`src/rtl/cube_raster_pkg.sv`:
```
// rtl/cube_raster_pkg.sv - shared FSM type, width helpers and brightness scaling
package cube_raster_pkg;

  typedef enum logic [1:0] {IDLE, LOAD, SHIFT, LATCH} state_e;

  localparam int MAX_PB = 256;

  // Counter width for values 0..v-1, never narrower than one bit.
  function automatic int clog2(input int v);
    int r;
    r = 0;
    while ((1 << r) < v) r++;
    return (r < 1) ? 1 : r;
  endfunction

  function automatic int pixel_bits(input int colors, input int color_bits);
    return colors * color_bits;
  endfunction

  function automatic logic [MAX_PB-1:0] scale_pixel(input logic [MAX_PB-1:0] data,
                                                    input int dim, input int colors,
                                                    input int color_bits);
    logic [MAX_PB-1:0] res;
    res = '0;
    for (int f = 0; f < colors; f++)
      for (int b = 0; b < color_bits; b++)
        if (b + dim < color_bits) res[f*color_bits + b] = data[f*color_bits + b + dim];
    return res;
  endfunction

endpackage

```
`src/rtl/cube_bit_encoder.sv`:
```
// rtl/cube_bit_encoder.sv - bit-phase counter and per-channel pulse-width encoder
module cube_bit_encoder import cube_raster_pkg::*; #(
  parameter int CHANNELS = 4,
  parameter int TBIT     = 10,
  parameter int T0H      = 3,
  parameter int T1H      = 7
) (
  input  logic                clk,
  input  logic                reset,
  input  logic                run_i,
  input  logic [CHANNELS-1:0] bits_i,
  output logic                phase_last_o,
  output logic [CHANNELS-1:0] sout_o
);

  localparam int PW = clog2(TBIT);
  localparam logic [PW-1:0] PH_LAST = PW'(TBIT - 1);
  localparam logic [PW-1:0] HI0     = PW'(T0H);
  localparam logic [PW-1:0] HI1     = PW'(T1H);

  logic [PW-1:0]       phase_q, phase_d;
  logic [CHANNELS-1:0] sout_q, sout_d;

  assign phase_last_o = run_i && (phase_q == PH_LAST);
  assign sout_o       = sout_q;

  // Phase rests at zero outside SHIFT so each pixel starts on a clean bit boundary.
  always_comb begin
    phase_d = '0;
    if (run_i && !phase_last_o) phase_d = phase_q + 1'b1;
    sout_d = '0;
    if (run_i)
      for (int c = 0; c < CHANNELS; c++)
        sout_d[c] = (phase_q < (bits_i[c] ? HI1 : HI0));
  end

  always_ff @(posedge clk) begin
    if (reset) begin
      phase_q <= '0;
      sout_q  <= '0;
    end else begin
      phase_q <= phase_d;
      sout_q  <= sout_d;
    end
  end

endmodule

```
`src/rtl/cube_pixel_serializer.sv`:
```
// rtl/cube_pixel_serializer.sv - pixel buffer, dimming and frame FSM for one-wire LED strings
module cube_pixel_serializer import cube_raster_pkg::*; #(
  parameter int CHANNELS     = 4,
  parameter int COLORS       = 3,
  parameter int COLOR_BITS   = 8,
  parameter int TBIT         = 10,
  parameter int T0H          = 3,
  parameter int T1H          = 7,
  parameter int LATCH_CYCLES = 500,
  parameter int MSB_FIRST    = 1
) (
  input  logic                                  clk,
  input  logic                                  reset,
  input  logic [CHANNELS*COLORS*COLOR_BITS-1:0] pix_data,
  input  logic                                  pix_valid,
  output logic                                  pix_ready,
  input  logic                                  frame_end,
  input  logic [clog2(COLOR_BITS)-1:0]          dim,
  output logic [CHANNELS-1:0]                   sout,
  output logic                                  busy,
  output logic                                  underrun
);

  localparam int PB = pixel_bits(COLORS, COLOR_BITS);
  localparam int DW = clog2(COLOR_BITS);
  localparam int BW = clog2(PB);
  localparam int LW = clog2(LATCH_CYCLES + 1);
  localparam logic [BW-1:0] BIT_LAST   = BW'(PB - 1);
  localparam logic [LW-1:0] LATCH_LAST = LW'(LATCH_CYCLES - 1);

  state_e                 state_q;
  logic [CHANNELS*PB-1:0] hold_q, shreg_q, scaled, shifted;
  logic                   hold_v_q, frame_pend_q, underrun_q;
  logic [DW-1:0]          dim_q;
  logic [BW-1:0]          bit_cnt_q;
  logic [LW-1:0]          latch_cnt_q;
  logic [CHANNELS-1:0]    cur_bit;
  logic                   phase_last, take;

  assign take      = pix_valid && !hold_v_q;
  assign pix_ready = !hold_v_q;
  assign busy      = (state_q != IDLE);
  assign underrun  = underrun_q;

  for (genvar c = 0; c < CHANNELS; c++) begin : g_chan
    assign scaled[c*PB +: PB] =
      PB'(scale_pixel(MAX_PB'(hold_q[c*PB +: PB]), int'(dim_q), COLORS, COLOR_BITS));
    if (MSB_FIRST != 0) begin : g_msb
      assign cur_bit[c]          = shreg_q[c*PB + PB - 1];
      assign shifted[c*PB +: PB] = {shreg_q[c*PB +: PB-1], 1'b0};
    end else begin : g_lsb
      assign cur_bit[c]          = shreg_q[c*PB];
      assign shifted[c*PB +: PB] = {1'b0, shreg_q[c*PB + 1 +: PB-1]};
    end
  end

  cube_bit_encoder #(
    .CHANNELS (CHANNELS),
    .TBIT     (TBIT),
    .T0H      (T0H),
    .T1H      (T1H)
  ) u_enc (
    .clk          (clk),
    .reset        (reset),
    .run_i        (state_q == SHIFT),
    .bits_i       (cur_bit),
    .phase_last_o (phase_last),
    .sout_o       (sout)
  );

  always_ff @(posedge clk) begin
    if (reset) begin
      state_q      <= IDLE;
      hold_q       <= '0;
      hold_v_q     <= 1'b0;
      frame_pend_q <= 1'b0;
      underrun_q   <= 1'b0;
      dim_q        <= '0;
      shreg_q      <= '0;
      bit_cnt_q    <= '0;
      latch_cnt_q  <= '0;
    end else begin
      underrun_q <= 1'b0;
      if (frame_end && (state_q != IDLE || hold_v_q)) frame_pend_q <= 1'b1;
      case (state_q)
        IDLE: begin
          if (hold_v_q) begin
            state_q <= LOAD;
            dim_q   <= dim;
          end else if (frame_end) begin
            state_q     <= LATCH;
            latch_cnt_q <= '0;
          end
        end
        LOAD: begin
          shreg_q   <= scaled;
          hold_v_q  <= 1'b0;
          bit_cnt_q <= '0;
          state_q   <= SHIFT;
        end
        SHIFT: begin
          if (phase_last) begin
            if (bit_cnt_q == BIT_LAST) begin
              // A waiting pixel reloads here directly so the strings see no gap.
              if (hold_v_q) begin
                shreg_q   <= scaled;
                hold_v_q  <= 1'b0;
                bit_cnt_q <= '0;
              end else if (frame_pend_q) begin
                state_q      <= LATCH;
                latch_cnt_q  <= '0;
                frame_pend_q <= 1'b0;
              end else begin
                state_q    <= IDLE;
                underrun_q <= 1'b1;
              end
            end else begin
              shreg_q   <= shifted;
              bit_cnt_q <= bit_cnt_q + 1'b1;
            end
          end
        end
        LATCH: begin
          if (latch_cnt_q == LATCH_LAST) state_q <= IDLE;
          else latch_cnt_q <= latch_cnt_q + 1'b1;
        end
        default: state_q <= IDLE;
      endcase
      if (take) begin
        hold_q   <= pix_data;
        hold_v_q <= 1'b1;
      end
    end
  end

endmodule

```
`config.mk`:
```
export PLATFORM = ihp-sg13g2
export DESIGN_NAME = cube_pixel_serializer
export DESIGN_NICKNAME = d
export VERILOG_FILES = /design/src/rtl/cube_raster_pkg.sv /design/src/rtl/cube_bit_encoder.sv /design/src/rtl/cube_pixel_serializer.sv
export SDC_FILE = /design/constraint.sdc
export NUM_CORES = 1
export LEC_CHECK = 0
export CORE_MARGIN = 22
export CORE_UTILIZATION = 55
export DETAILED_ROUTE_END_ITERATION = 8
export DONT_BUFFER_PORTS = 1
export PLACE_DENSITY = 0.69
export SYNTH_ARGS = -nofsm -noshare
export SYNTH_HDL_FRONTEND = slang
export SYNTH_HIERARCHICAL = 1
export SYNTH_SLANG_ARGS = --single-unit
```
`constraint.sdc`:
```
create_clock -name clk -period 2.1 [get_ports clk]
set_clock_uncertainty 0.15 [all_clocks]
set_input_delay 0.315 -clock clk [delete_from_list [all_inputs] [get_ports clk]]
set_output_delay 0.315 -clock clk [all_outputs]
set_load 0.05 [all_outputs]
```
==> results of run 1 <==
synth_stat cells (2+ instances only):
master,instances
a21o_1,6
a21oi_1,150
a221oi_1,27
a22oi_1,72
and2_1,8
and3_1,4
buf_1,55
buf_2,38
buf_4,15
buf_8,13
dfrbpq_1,222
inv_1,13
inv_2,2
mux2_1,187
mux4_1,24
nand2_1,313
nand2_2,3
nand2b_1,8
nand2b_2,2
nand3_1,11
nand3b_1,14
nand4_1,16
nor2_1,45
nor2b_1,9
nor3_1,10
nor4_1,2
o21ai_1,67
or2_1,2
tiehi,2
xnor2_1,3
cell usage in the layout, fill, tap and decap left out, types with 4 or more instances in the layout:
cell / n
nor2_1: 45
dfrbpq_1: 222
a21oi_1: 149
nand2b_1: 8
tiehi: 222
mux4_1: 24
nand2_1: 313
nor3_1: 10
mux2_1: 187
a221oi_1: 27
buf_8: 9
buf_2: 18
buf_16: 28
inv_1: 13
buf_1: 144
dlygate4sd3_1: 104
nor2b_1: 9
nand4_1: 16
and3_1: 4
buf_4: 5
nand3b_1: 14
nand3_1: 11
o21ai_1: 67
a22oi_1: 72
a21o_1: 6
and2_1: 8
critical path, cell delays in order (launching register included):
cell and delay [ps]:
dfrbpq_1 200, nand2b_1 110, inv_4 60, nand2_1 60, nor3_1 150, nand3b_1 190, a21o_1 210, nor2_2 130
buf_4 160, buf_1 190, a22oi_1 120, o21ai_1 50
layer usage:
metal / track usage / share of wire
Metal2: 0.247 / 0.49
Metal3: 0.186 / 0.48
Metal4: 0.00106 / 0.024
Metal5: 0 / 0
flip-flops by register name (all words and copies together), names as in the netlist:
| signal | flops |
|---|---|
| bit_cnt_q | 5 |
| underrun | 1 |
| u_enc/phase_q | 4 |
| hold_q | 96 |
| latch_cnt_q | 9 |
| state_q | 2 |
| hold_v_q | 1 |
| u_enc/sout_o | 4 |
| shreg_q | 96 |
| dim_q | 3 |
| frame_pend_q | 1 |
through the flow:
stage | cells | utilization | cell area, µm² | worst slack, ps
2_1_floorplan | 1570 | - | 25000 | 359
6_report | 1758 | 0.672 | 28200 | 180
4_1_cts | 1756 | 0.671 | 28200 | 180
5_1_grt | 1758 | 0.672 | 28200 | 12.9
3_5_place_dp | 1618 | 0.597 | 25100 | 203
3_3_place_gp | 1617 | 0.597 | 25100 | 254
power groups by stage:
| stage | sequential (mW) | clock, mW | combinational, mW |
|---|---|---|---|
| 2_1_floorplan | 6.22 | 0 | 1.07 |
| 3_3_place_gp | 6.28 | 0 | 1.29 |
| 3_5_place_dp | 6.29 | 0 | 1.31 |
| 4_1_cts | 6.24 | 3.34 | 1.44 |
| 5_1_grt | 6.26 | 3.49 | 1.60 |
| 6_report | 6.24 | 3.32 | 1.48 |
path summary, 6_finish.rpt:
kind	to	slack, ps	depth (start not counted)
max	shreg_q[55]	180	11
min	underrun	-20	1
max reg2reg	shreg_q[55]	180	11
min reg2reg	latch_cnt_q[8]	140	1
timing repair:
item / 4_1_cts / 5_1_grt
resized for setup: 0 / 2
hold buffers: 104 / 0
hold endpoints to repair: 101 / 0
setup buffers: 0 / 0
endpoints found under the setup margin: 0 / 7
final cells by class:
class	count	area share
multi-input combinational	989	0.396
sequential	222	0.385
timing repair buffer	275	0.109
tie	222	0.0571
clock buffer	33	0.0492
inverter	16	0.00341
clock inverter	1	0.000257
cells by family after synthesis:
group,after synthesis
muxes,211
other,2
and+or+nand+nor,452
AOI/OAI and AO/OA,323
buffers and inverters,137
xor gates and xnor gates,3
DFF,222
==> results by group, run 1 <==
Floorplan
  – Die Y: around 250 µm
  – Core ar.: ~42000 µm²
  – Well Taps: 0
  – Die Area: between 60000 and 70000 µm²
  – Initial Util: 0.557
  – I/O pin total: 110
  – Die X-Extent: between 200 and 300 µm
  – Std cell rows: 54

Yosys
  – #FFs+latches synth: 222
  – Top cells by area, synth: dfrbpq_1 (46%), mux2_1 (14%), nand2_1 (9.7%), a21oi_1 (5.8%), mux4_1 (3.9%)
  – Sequential fraction of the synthesis area: 0.464
  – Synth unique cells: 37
  – Mapped Cells: 1350
  – Avg Inst Size Synth: approximately 17 µm²
  – Post-synthesis simple-gate area fraction: 0.153
  – Xor/xnor share of the synthesized area: 0.00186
  – Top-area cell type share of the netlist area: 0.464
  – Main flop type after synthesis: dfrbpq_1
  – Largest family of logic cells by synthesized area: multiplexers
  – Compound-Gate Fraction of Synth Area: 0.138
  – Ys Warns: 4
  – Largest area contributor in the netlist: dfrbpq_1
  – Mux cell area share after synthesis: 0.184
  – Syn Std Cell Area: about 23000 µm²

Clocking
  – CTS H-Tree Depth: 2
  – Clock root buffer: buf_8
  – Clock Pin Slew Worst Setup and Hold Paths: roughly 30 ps
  – Clock latency on the worst-skew pair: 310 ps
  – CTS Buf Count: 33
  – CTS tree: built
  – Clock sink total: approximately 220
  – Max clock buf depth: 3

Route
  – DRT antenna net count: 0
  – WL/cell: around 29 µm
  – Via count: 10900
  – Metal3 wire length: 24600 µm
  – Initial DRT Pass Iterations: 5
  – Wl on Metal2: between 20000 and 30000 µm
  – WL Metal4: 1220 µm
  – Detailed Route Iter0 Violations: ~640
  – Final wirelength: just over 50000 µm
  – DR vias/cell: ~6.2
  – Drt drc: 0

STA
  – Final Critical Period: between 1500 and 2000 ps
  – Max-fanout violation count: 0
  – Period utilization: 0.914
  – Slew margin rel.: 0.835
  – Worst slew pin tran: a little over 400 ps
  – Hold WS: -24.3 ps
  – Fin Setup TNS: 0 ps
  – Setup violations, final: 0
  – Unrepaired setup endpoints after global routing: false
  – Fmax: approximately 0.52 GHz
  – Max Slew Vio Count: 0
  – Final Hold Viols: 8

Power
  – Leak pwr: between 1000 and 1500 nW
  – Comb power frac: 0.134
  – Tot Pwr: about 11 mW
  – Register share of total power: 0.565
  – Switching Fraction: 0.197
  – Max rail drop VDD: 12.9 mV
  – Power Density: 391 nW/µm²
  – Clock power frac: 0.301
  – Psw: about 2.2 mW
  – Internal: between 8 and 9 mW

Final layout
  – Share of layout cells above drive strength 1: 0.0415
  – Final net count: 1862
  – Layout overhead on the synthesized area: 20.5%
  – Seq. cell area: 10900 µm²
  – Multi-input logic area: 11200 µm²
  – Filler Cells Inserted: slightly below 2000
  – # diodes: 0

Setup path
  – Crit-path max FO: 8
  – Crit Path Category: reg -> reg
  – RR Startpoint: state_q[1]
  – WP data arrival: a little under 2000 ps
  – Worst path required time: 2120 ps
  – Worst setup startpoint: state_q[1]
  – Worst setup EP type: flop
  – Startpoint types: flop

Worst hold path
  – HP Start: reset
  – Min-Delay Path Class: in -> reg

Placed design
  – Routability Congestion: between 0.5 and 0.6
  – Port bufs: 0
  – HPWL after DPL: 37600 µm

GRT
  – Total gr overflow: 0
  – First-pass GRT wire length: between 70000 and 80000 µm
  – Number of global-route vias before repair: approximately 11000
  – Pin count of the biggest net entering global routing: ~110
  – Initial antenna violation count: 0
  – Total Routing Usage GR: 0.107

Run status
  – Failing checks: negative hold slack
  – Outcome: complete, but fails checks

Flow run
  – Max-cap violations: 0
(Power assumes the default switching activity.)
==> run 2, diff against run 1 <==
- MAX_ROUTING_LAYER: unset -> Metal4
- clock period: 2.1 -> 1.85 ns (I/O delays scaled with it)
==> run 2 against run 1 <==
Flip-flop and latch count stayed put. The run still ends with negative hold slack unresolved. Sequential share of layout area fell by 0.79 points. First-iteration DRC count grew 4.1%. Register-to-register slack got worse by 60 ps. Critical path type unchanged. Critical path depth increased by 1.
==> results by group, run 2 (synthesis gave the netlist of run 1 again) <==
Clocking
  – CTS H-Tree Depth: 2 (unchanged)
  – Clock sink total: 222 (unchanged)
  – CTS Buf Count: 33 (unchanged)
  – CTS tree: built (unchanged)
  – Clock root buffer: buf_8 (unchanged)
  – Clock latency on the worst-skew pair: 310 ps (about the same)
  – Clock Pin Slew Worst Setup and Hold Paths: 30 ps (about the same)
  – Max clock buf depth: 3 (unchanged)

Setup path
  – Worst Setup EP: shreg_q[49] (was shreg_q[55])
  – RR Startpoint: state_q[1] (unchanged)
  – Worst path required time: 1890 ps (was 2120 ps)
  – Crit-path most repeated cell: nand2_1
  – R2R cell count: 12 (was 11)
  – Startpoint types: flop (unchanged)
  – Slowest stage cell, crit path: dfrbpq_1 (was a21o_1)
  – Crit Path Category: reg -> reg (unchanged)
  – Crit-path max FO: 7 (was 8)
  – Worst setup startpoint: state_q[1] (unchanged)
  – WP data arrival: 1770 ps (was 1940 ps)
  – Reg2Reg Setup Slack: 120 ps (was 180 ps)
  – Capture point of the worst reg-to-reg path: shreg_q[49] (was shreg_q[55])
  – Worst setup EP type: flop (unchanged)
  – Cells along the critical path: nand2b_1 > inv_4 > nand2_1 > nor3_2 > nand3b_1 > buf_4 > a21o_2 > nor2_2 > buf_8 > buf_1 > a22oi_1 > nand2_1 (was nand2b_1 > inv_4 > nand2_1 > nor3_1 > nand3b_1 > a21o_1 > nor2_2 > buf_4 > buf_1 > a22oi_1 > o21ai_1)
  – Slowest stage delay, CP: 220 ps (was 210 ps)

Placed design
  – Routability Congestion: 0.663 (was 0.534)
  – HPWL after DPL: 37600 µm (about the same)
  – Port bufs: 0 (unchanged)

Route
  – WL/cell: 29.2 µm (was 28.9 µm)
  – Final wirelength: 52500 µm (was 50800 µm)
  – Initial DRT Pass Iterations: 4 (was 5)
  – Via count: 11100 (was 10900)
  – DR vias/cell: 6.15 (was 6.20)
  – DRT antenna net count: 0 (unchanged)
  – Drt drc: 0 (unchanged)
  – Detailed Route Iter0 Violations: 664 (was 638)

STA
  – Max Slew Vio Count: 0 (unchanged)
  – Period utilization: 0.934 (was 0.914)
  – Unrepaired setup endpoints after global routing: true (was false)
  – Setup violations, final: 0 (unchanged)
  – Worst slew pin tran: 384 ps (was 413 ps)
  – Slew margin rel.: 0.847 (was 0.835)
  – Final Critical Period: 1730 ps (was 1920 ps)
  – Hold WS: -72.5 ps (was -24.3 ps)
  – Fmax: 0.579 GHz (was 0.521 GHz)
  – Max-fanout violation count: 0 (unchanged)
  – Final Hold Viols: 47 (was 8)

Power
  – Switching Fraction: 0.199 (was 0.197)
  – Max rail drop VDD: 18.5 mV (was 12.9 mV)
  – Psw: 2.51 mW (was 2.17 mW)
  – Clock power frac: 0.299 (was 0.301)
  – Internal: 10.1 mW (was 8.87 mW)
  – Power Density: 439 nW/µm² (was 391 nW/µm²)
  – Register share of total power: 0.560 (was 0.565)
  – Comb power frac: 0.141 (was 0.134)
  – Tot Pwr: 12.6 mW (was 11.0 mW)
  – Leak pwr: 1020 nW (was 1040 nW)

GRT
  – Initial antenna violation count: 0 (unchanged)
  – Pin count of the biggest net entering global routing: 71 (was 112)
  – Total Routing Usage GR: 0.151 (was 0.107)
  – First-pass GRT wire length: 79900 µm (was 78300 µm)
  – Total gr overflow: 0 (unchanged)
  – Number of global-route vias before repair: 11600 (was 11400)

Final layout
  – Layout Utilization: 0.686 (was 0.672)
  – Most frequent cells in the layout: nand2_1 (312), tiehi (222), dfrbpq_1 (221) (was nand2_1 (313), dfrbpq_1 (222), tiehi (222))
  – Filler Cells Inserted: 1909 (was 1970)
  – # diodes: 0 (unchanged)
  – Commonest non-fill, non-tap cell in the layout: nand2_1 (unchanged)
  – Layout overhead on the synthesized area: 23.1% (was 20.5%)
  – Largest registers: hold_q (96), shreg_q (96), latch_cnt_q (9) (unchanged)
  – Final net count: 1902 (was 1862)
  – Share of layout cells above drive strength 1: 0.0601 (was 0.0415)

Floorplan
  – Die X-Extent: 250 µm (unchanged)
  – Die Area: 62700 µm² (unchanged)
  – Die Y: 250 µm (unchanged)
  – Initial Util: 0.557 (unchanged)
  – Std cell rows: 54 (unchanged)
  – Core ar.: 42000 µm² (unchanged)
  – I/O pin total: 110 (unchanged)
  – Well Taps: 0 (unchanged)

Flow run
  – Max-cap violations: 0 (unchanged)

Worst hold path
  – Min-Delay Path Class: in -> reg (unchanged)

Run status
  – Failing checks: negative hold slack (unchanged)
  – Outcome: complete, but fails checks (unchanged)
==> run 2: timing repair <==
item                                    in CTS  in global routing
hold endpoints to repair                   120                  3
gates resized for setup                      0                 13
hold buffers                               115                  3
setup buffers                                0                  9
endpoints found under the setup margin       0                102
==> run 2: worst max-delay path, delay by kind of cell, from the launching register on <==
| family | cells | cell delay, ps |
|---|---|---|
| simple gates | 6 | 550 |
| buf+inv | 4 | 420 |
| compound gates | 2 | 280 |
| flops | 1 | 220 |
==> run 2: cell type report <==
type | count | area (µm²) | share of cell area
clock inverters | 1 | 7.26 | 0.000252
multi-input cells | 989 | 11200 | 0.388
inverters | 16 | 98.0 | 0.00340
repair buffers | 315 | 3650 | 0.127
tie cells | 222 | 1610 | 0.0559
flip-flops and latches | 222 | 10900 | 0.377
clock buffers | 33 | 1390 | 0.0482
==> run 2: worst min-delay path by stage <==
stage	startpoint	to	slack (ps)	depth (start not counted)
3_5_place_dp	latch_cnt_q[8]	latch_cnt_q[8]	130	1
2_1_floorplan	frame_pend_q	underrun	110	1
3_3_place_gp	latch_cnt_q[8]	latch_cnt_q[8]	130	1
6_report	reset	hold_q[4]	-70	1
4_1_cts	reset	state_q[1]	3	1
5_1_grt	reset	hold_q[10]	0.002	1
==> run 2: metal layers <==
layer | GRT usage | routed length, µm | vias to the layer above
Metal4 | 0 | 1220 | 0
Metal3 | 0.185 | 24900 | 249
Metal2 | 0.258 | 26400 | 5134
Metal1 | - | - | 5670
Metal5 | - | 0 | -
==> run 2: power groups by stage <==
| stage | combinational (mW) | clock [mW] | sequential (mW) |
|---|---|---|---|
| after floorplan | 1.22 | 0 | 7.06 |
| after global placement | 1.52 | 0 | 7.13 |
| after detailed placement | 1.54 | 0 | 7.14 |
| after CTS | 1.71 | 3.78 | 7.08 |
| after global routing | 1.92 | 3.96 | 7.11 |
| final | 1.78 | 3.78 | 7.09 |
==> run 2: per-stage QoR <==
stage	std cells	TNS, ps	hold slack (ps)	setup WS, ps	area [µm²]
after detailed placement	1627	0	134	32.7	25300
after global placement	1627	0	128	99.7	25300
after global routing	1798	-47.7	0.00161	-18.6	28800
final	1798	0	-72.5	123	28800
after CTS	1776	0	2.72	6.32	28600
after floorplan	1570	0	112	109	25000
==> run 3, diff against run 2 <==
- SYNTH_HIERARCHICAL: 1 -> unset
==> run 3 against run 2 <==
The run still ends with negative hold slack unresolved. Non-clock buffer count rose by 13. Die area rose by 3.0%. Sequential share of layout area fell by 0.54 points. Critical path type unchanged. Hold slack got worse by 7.6 ps. Critical endpoint is now hold_q[1]. Area after synthesis rose by 3.6%. Wire length rose by 8.0%. Flip-flop and latch count did not move. Worst setup slack got worse by 60 ps. Total power fell by 2.2%.
==> results by group, run 3 <==
Run status
  – Outcome: complete, but fails checks (unchanged)
  – Failing checks: negative hold slack (unchanged)

Route
  – DR vias/cell: 6.30 (was 6.15)
  – Detailed Route Iter0 Violations: 859 (was 664)
  – WL/cell: 28.9 µm (was 29.2 µm)
  – Initial DRT Pass Iterations: 5 (was 4)
  – Drt drc: 0 (unchanged)
  – Final wirelength: 56700 µm (was 52500 µm)
  – Via count: 12400 (was 11100)
  – DRT antenna net count: 0 (unchanged)

Clocking
  – CTS H-Tree Depth: 2 (unchanged)
  – CTS Buf Count: 33 (unchanged)
  – CTS tree: built (unchanged)
  – Clock root buffer: buf_8 (unchanged)
  – Clock latency on the worst-skew pair: 310 ps (about the same)
  – Clock sink total: 222 (unchanged)
  – Max clock buf depth: 3 (unchanged)
  – Setup bufs post-CTS: 0 (unchanged)
  – Clock Pin Slew Worst Setup and Hold Paths: 30 ps (about the same)

Final layout
  – Layout overhead on the synthesized area: 20.4% (was 23.1%)
  – Final net count: 2069 (was 1902)
  – Layout Utilization: 0.670 (was 0.686)
  – Most frequent cells in the layout: nand2_1 (302), a21oi_1 (287), dfrbpq_1 (222), tiehi (222), buf_1 (174) (was nand2_1 (312), tiehi (222), dfrbpq_1 (221))
  – Finished Cell Area: 29200 µm² (was 28800 µm²)
  – Largest registers: hold_q (96), shreg_q (96), latch_cnt_q (9) (unchanged)
  – Share of layout cells above drive strength 1: 0.0489 (was 0.0601)
  – # diodes: 0 (unchanged)
  – Commonest non-fill, non-tap cell in the layout: nand2_1 (unchanged)

GRT
  – Number of global-route vias before repair: 12700 (was 11600)
  – First-pass GRT wire length: 87000 µm (was 79900 µm)
  – Total gr overflow: 0 (unchanged)
  – Pin count of the biggest net entering global routing: 126 (was 71)
  – Initial antenna violation count: 0 (unchanged)
  – Total Routing Usage GR: 0.158 (was 0.151)

Setup path
  – Crit-path max FO: 7 (unchanged)
  – R2R cell count: 7 (was 12)
  – Instance count on the critical path: 7 (was 12)
  – Worst setup EP type: flop (unchanged)
  – Crit Path Category: reg -> reg (unchanged)
  – Slowest stage delay, CP: 400 ps (was 220 ps)
  – Cells along the critical path: buf_1 > nor2b_2 > buf_1 > buf_1 > nand2_1 > a21oi_1 > dlygate4sd3_1 (was nand2b_1 > inv_4 > nand2_1 > nor3_2 > nand3b_1 > buf_4 > a21o_2 > nor2_2 > buf_8 > buf_1 > a22oi_1 > nand2_1)
  – Worst Setup EP: hold_q[1] (was shreg_q[49])
  – Worst path required time: 1890 ps (about the same)
  – Crit-path most repeated cell: buf_1 (was nand2_1)
  – Startpoint types: flop (unchanged)
  – Slowest stage cell, crit path: dlygate4sd3_1 (was dfrbpq_1)
  – RR Startpoint: hold_v_q (was state_q[1])
  – WP data arrival: 1820 ps (was 1770 ps)
  – Worst setup startpoint: hold_v_q (was state_q[1])
  – WP buf/inv: 4 (unchanged)
  – Reg2Reg Setup Slack: 60 ps (was 120 ps)
  – Capture point of the worst reg-to-reg path: hold_q[1] (was shreg_q[49])
  – Top delay family on crit path: buffers and inverters (was simple AND/OR/NAND/NOR gates)

Yosys
  – Avg Inst Size Synth: 15.7 µm² (was 17.4 µm²)
  – Synth unique cells: 37 (unchanged)
  – Synth top cells by count: nand2_1 (302), a21oi_1 (287), dfrbpq_1 (222) (was nand2_1 (313), dfrbpq_1 (222), mux2_1 (187))
  – Ys Warns: 1 (was 4)
  – #FFs+latches synth: 222 (unchanged)
  – Sequential fraction of the synthesis area: 0.448 (was 0.464)
  – Top-area cell type share of the netlist area: 0.448 (was 0.464)
  – Mapped Cells: 1543 (was 1350)
  – Count leader, synth: nand2_1 (unchanged)
  – Syn Std Cell Area: 24300 µm² (was 23400 µm²)
  – Top cells by area, synth: dfrbpq_1 (45%), a21oi_1 (11%), nand2_1 (9.0%), mux2_1 (6.3%), mux4_1 (4.4%) (was dfrbpq_1 (46%), mux2_1 (14%), nand2_1 (9.7%), a21oi_1 (5.8%), mux4_1 (3.9%))
  – Main flop type after synthesis: dfrbpq_1 (unchanged)
  – Largest area contributor in the netlist: dfrbpq_1 (unchanged)

Placed design
  – Pre-CTS setup slack: 154 ps (was 32.7 ps)
  – Placed cell areas: 26100 µm² (was 25300 µm²)
  – Routability Congestion: 0.670 (was 0.663)
  – Port bufs: 0 (unchanged)
  – HPWL after DPL: 41800 µm (was 37600 µm)

STA
  – Final Critical Period: 1790 ps (was 1730 ps)
  – Fin Setup TNS: 0 ps (unchanged)
  – Period utilization: 0.966 (was 0.934)
  – Hold WS: -80.1 ps (was -72.5 ps)
  – Fmax: 0.559 GHz (was 0.579 GHz)
  – Max Slew Vio Count: 0 (unchanged)
  – Final Hold Viols: 29 (was 47)
  – Worst slew pin tran: 562 ps (was 384 ps)
  – Setup violations, final: 0 (unchanged)
  – Max-fanout violation count: 0 (unchanged)
  – Slew margin rel.: 0.776 (was 0.847)
  – Final worst slack: 62.4 ps (was 123 ps)
  – Unrepaired setup endpoints after global routing: false (was true)

Power
  – Max rail drop VDD: 9.69 mV (was 18.5 mV)
  – Power Density: 423 nW/µm² (was 439 nW/µm²)
  – Leak pwr: 1080 nW (was 1020 nW)
  – Tot Pwr: 12.4 mW (was 12.6 mW)

Floorplan
  – Die Y: 254 µm (was 250 µm)
  – I/O pin total: 110 (unchanged)
  – Die X-Extent: 254 µm (was 250 µm)
  – Die Area: 64600 µm² (was 62700 µm²)
  – Well Taps: 0 (unchanged)
  – Core ar.: 43600 µm² (was 42000 µm²)
  – Std cell rows: 55 (was 54)
  – Initial Util: 0.557 (about the same)

Worst hold path
  – Min-Delay Path Class: in -> reg (unchanged)

Flow run
  – Max-cap violations: 0 (unchanged)
## run 3: per-stage QoR
stage / instances / hold WS [ps]
after CTS: 1965 / 10.5
after global routing: 1965 / 25.4
after detailed placement: 1825 / 140
final: 1965 / -80.1
after global placement: 1825 / 136
after floorplan: 1764 / 118
## run 3: area by class of cell
class / instances / area (µm²)
fillers: 2097 / 14400
clock buffers: 33 / 1390
flip-flops and latches: 222 / 10900
tie cells: 222 / 1610
multi-input cells: 1147 / 11700
inverters: 12 / 68.9
repair buffers: 328 / 3550
clock inverters: 1 / 7.26
## run 3: worst min-delay path by stage
stage / startpoint / to / slack (ps) / depth (start not counted)
after detailed placement: shreg_q[75] / shreg_q[75] / 140 / 2
after global placement: latch_cnt_q[7] / latch_cnt_q[7] / 140 / 1
after floorplan: latch_cnt_q[8] / latch_cnt_q[8] / 120 / 1
after CTS: reset / bit_cnt_q[0] / 10 / 1
after global routing: reset / bit_cnt_q[4] / 30 / 1
final: reset / shreg_q[64] / -80 / 1
## run 3: metal layers
metal / GRT usage / wire length [µm] / up-vias
Metal1: - / - / 6264
Metal2: 0.257 / 26500 / 5747
Metal3: 0.202 / 28200 / 371
Metal4: 0.00142 / 2040 / 0
Metal5: - / 0 / -
## run 3: logic make-up (layout without fill, tap and decap cells)
kind of cell / Yosys count / count (layout) / synth area share
AO/OA/AOI/OAI: 482 / 482 / 0.189
XOR/XNOR: 3 / 3 / 0.00179
buffers and inverters: 173 / 374 / 0.0685
flip-flops: 222 / 222 / 0.448
multiplexers: 112 / 112 / 0.107
other: 1 / 222 / 0.000299
AND/OR/NAND/NOR: 550 / 550 / 0.186
## run 3: repair_timing
| action | in CTS | in global routing |
|---|---|---|
| endpoints found under the setup margin | 0 | 4 |
| hold buffers | 106 | 0 |
| hold endpoints to repair | 105 | 0 |
| resized for setup | 0 | 1 |
## run 3: report_power, final
group / internal [mW] / switching [mW]
registers: 6.87 / 0.185
clock network: 2.39 / 1.37
logic: 0.676 / 0.877
total: 9.94 / 2.43
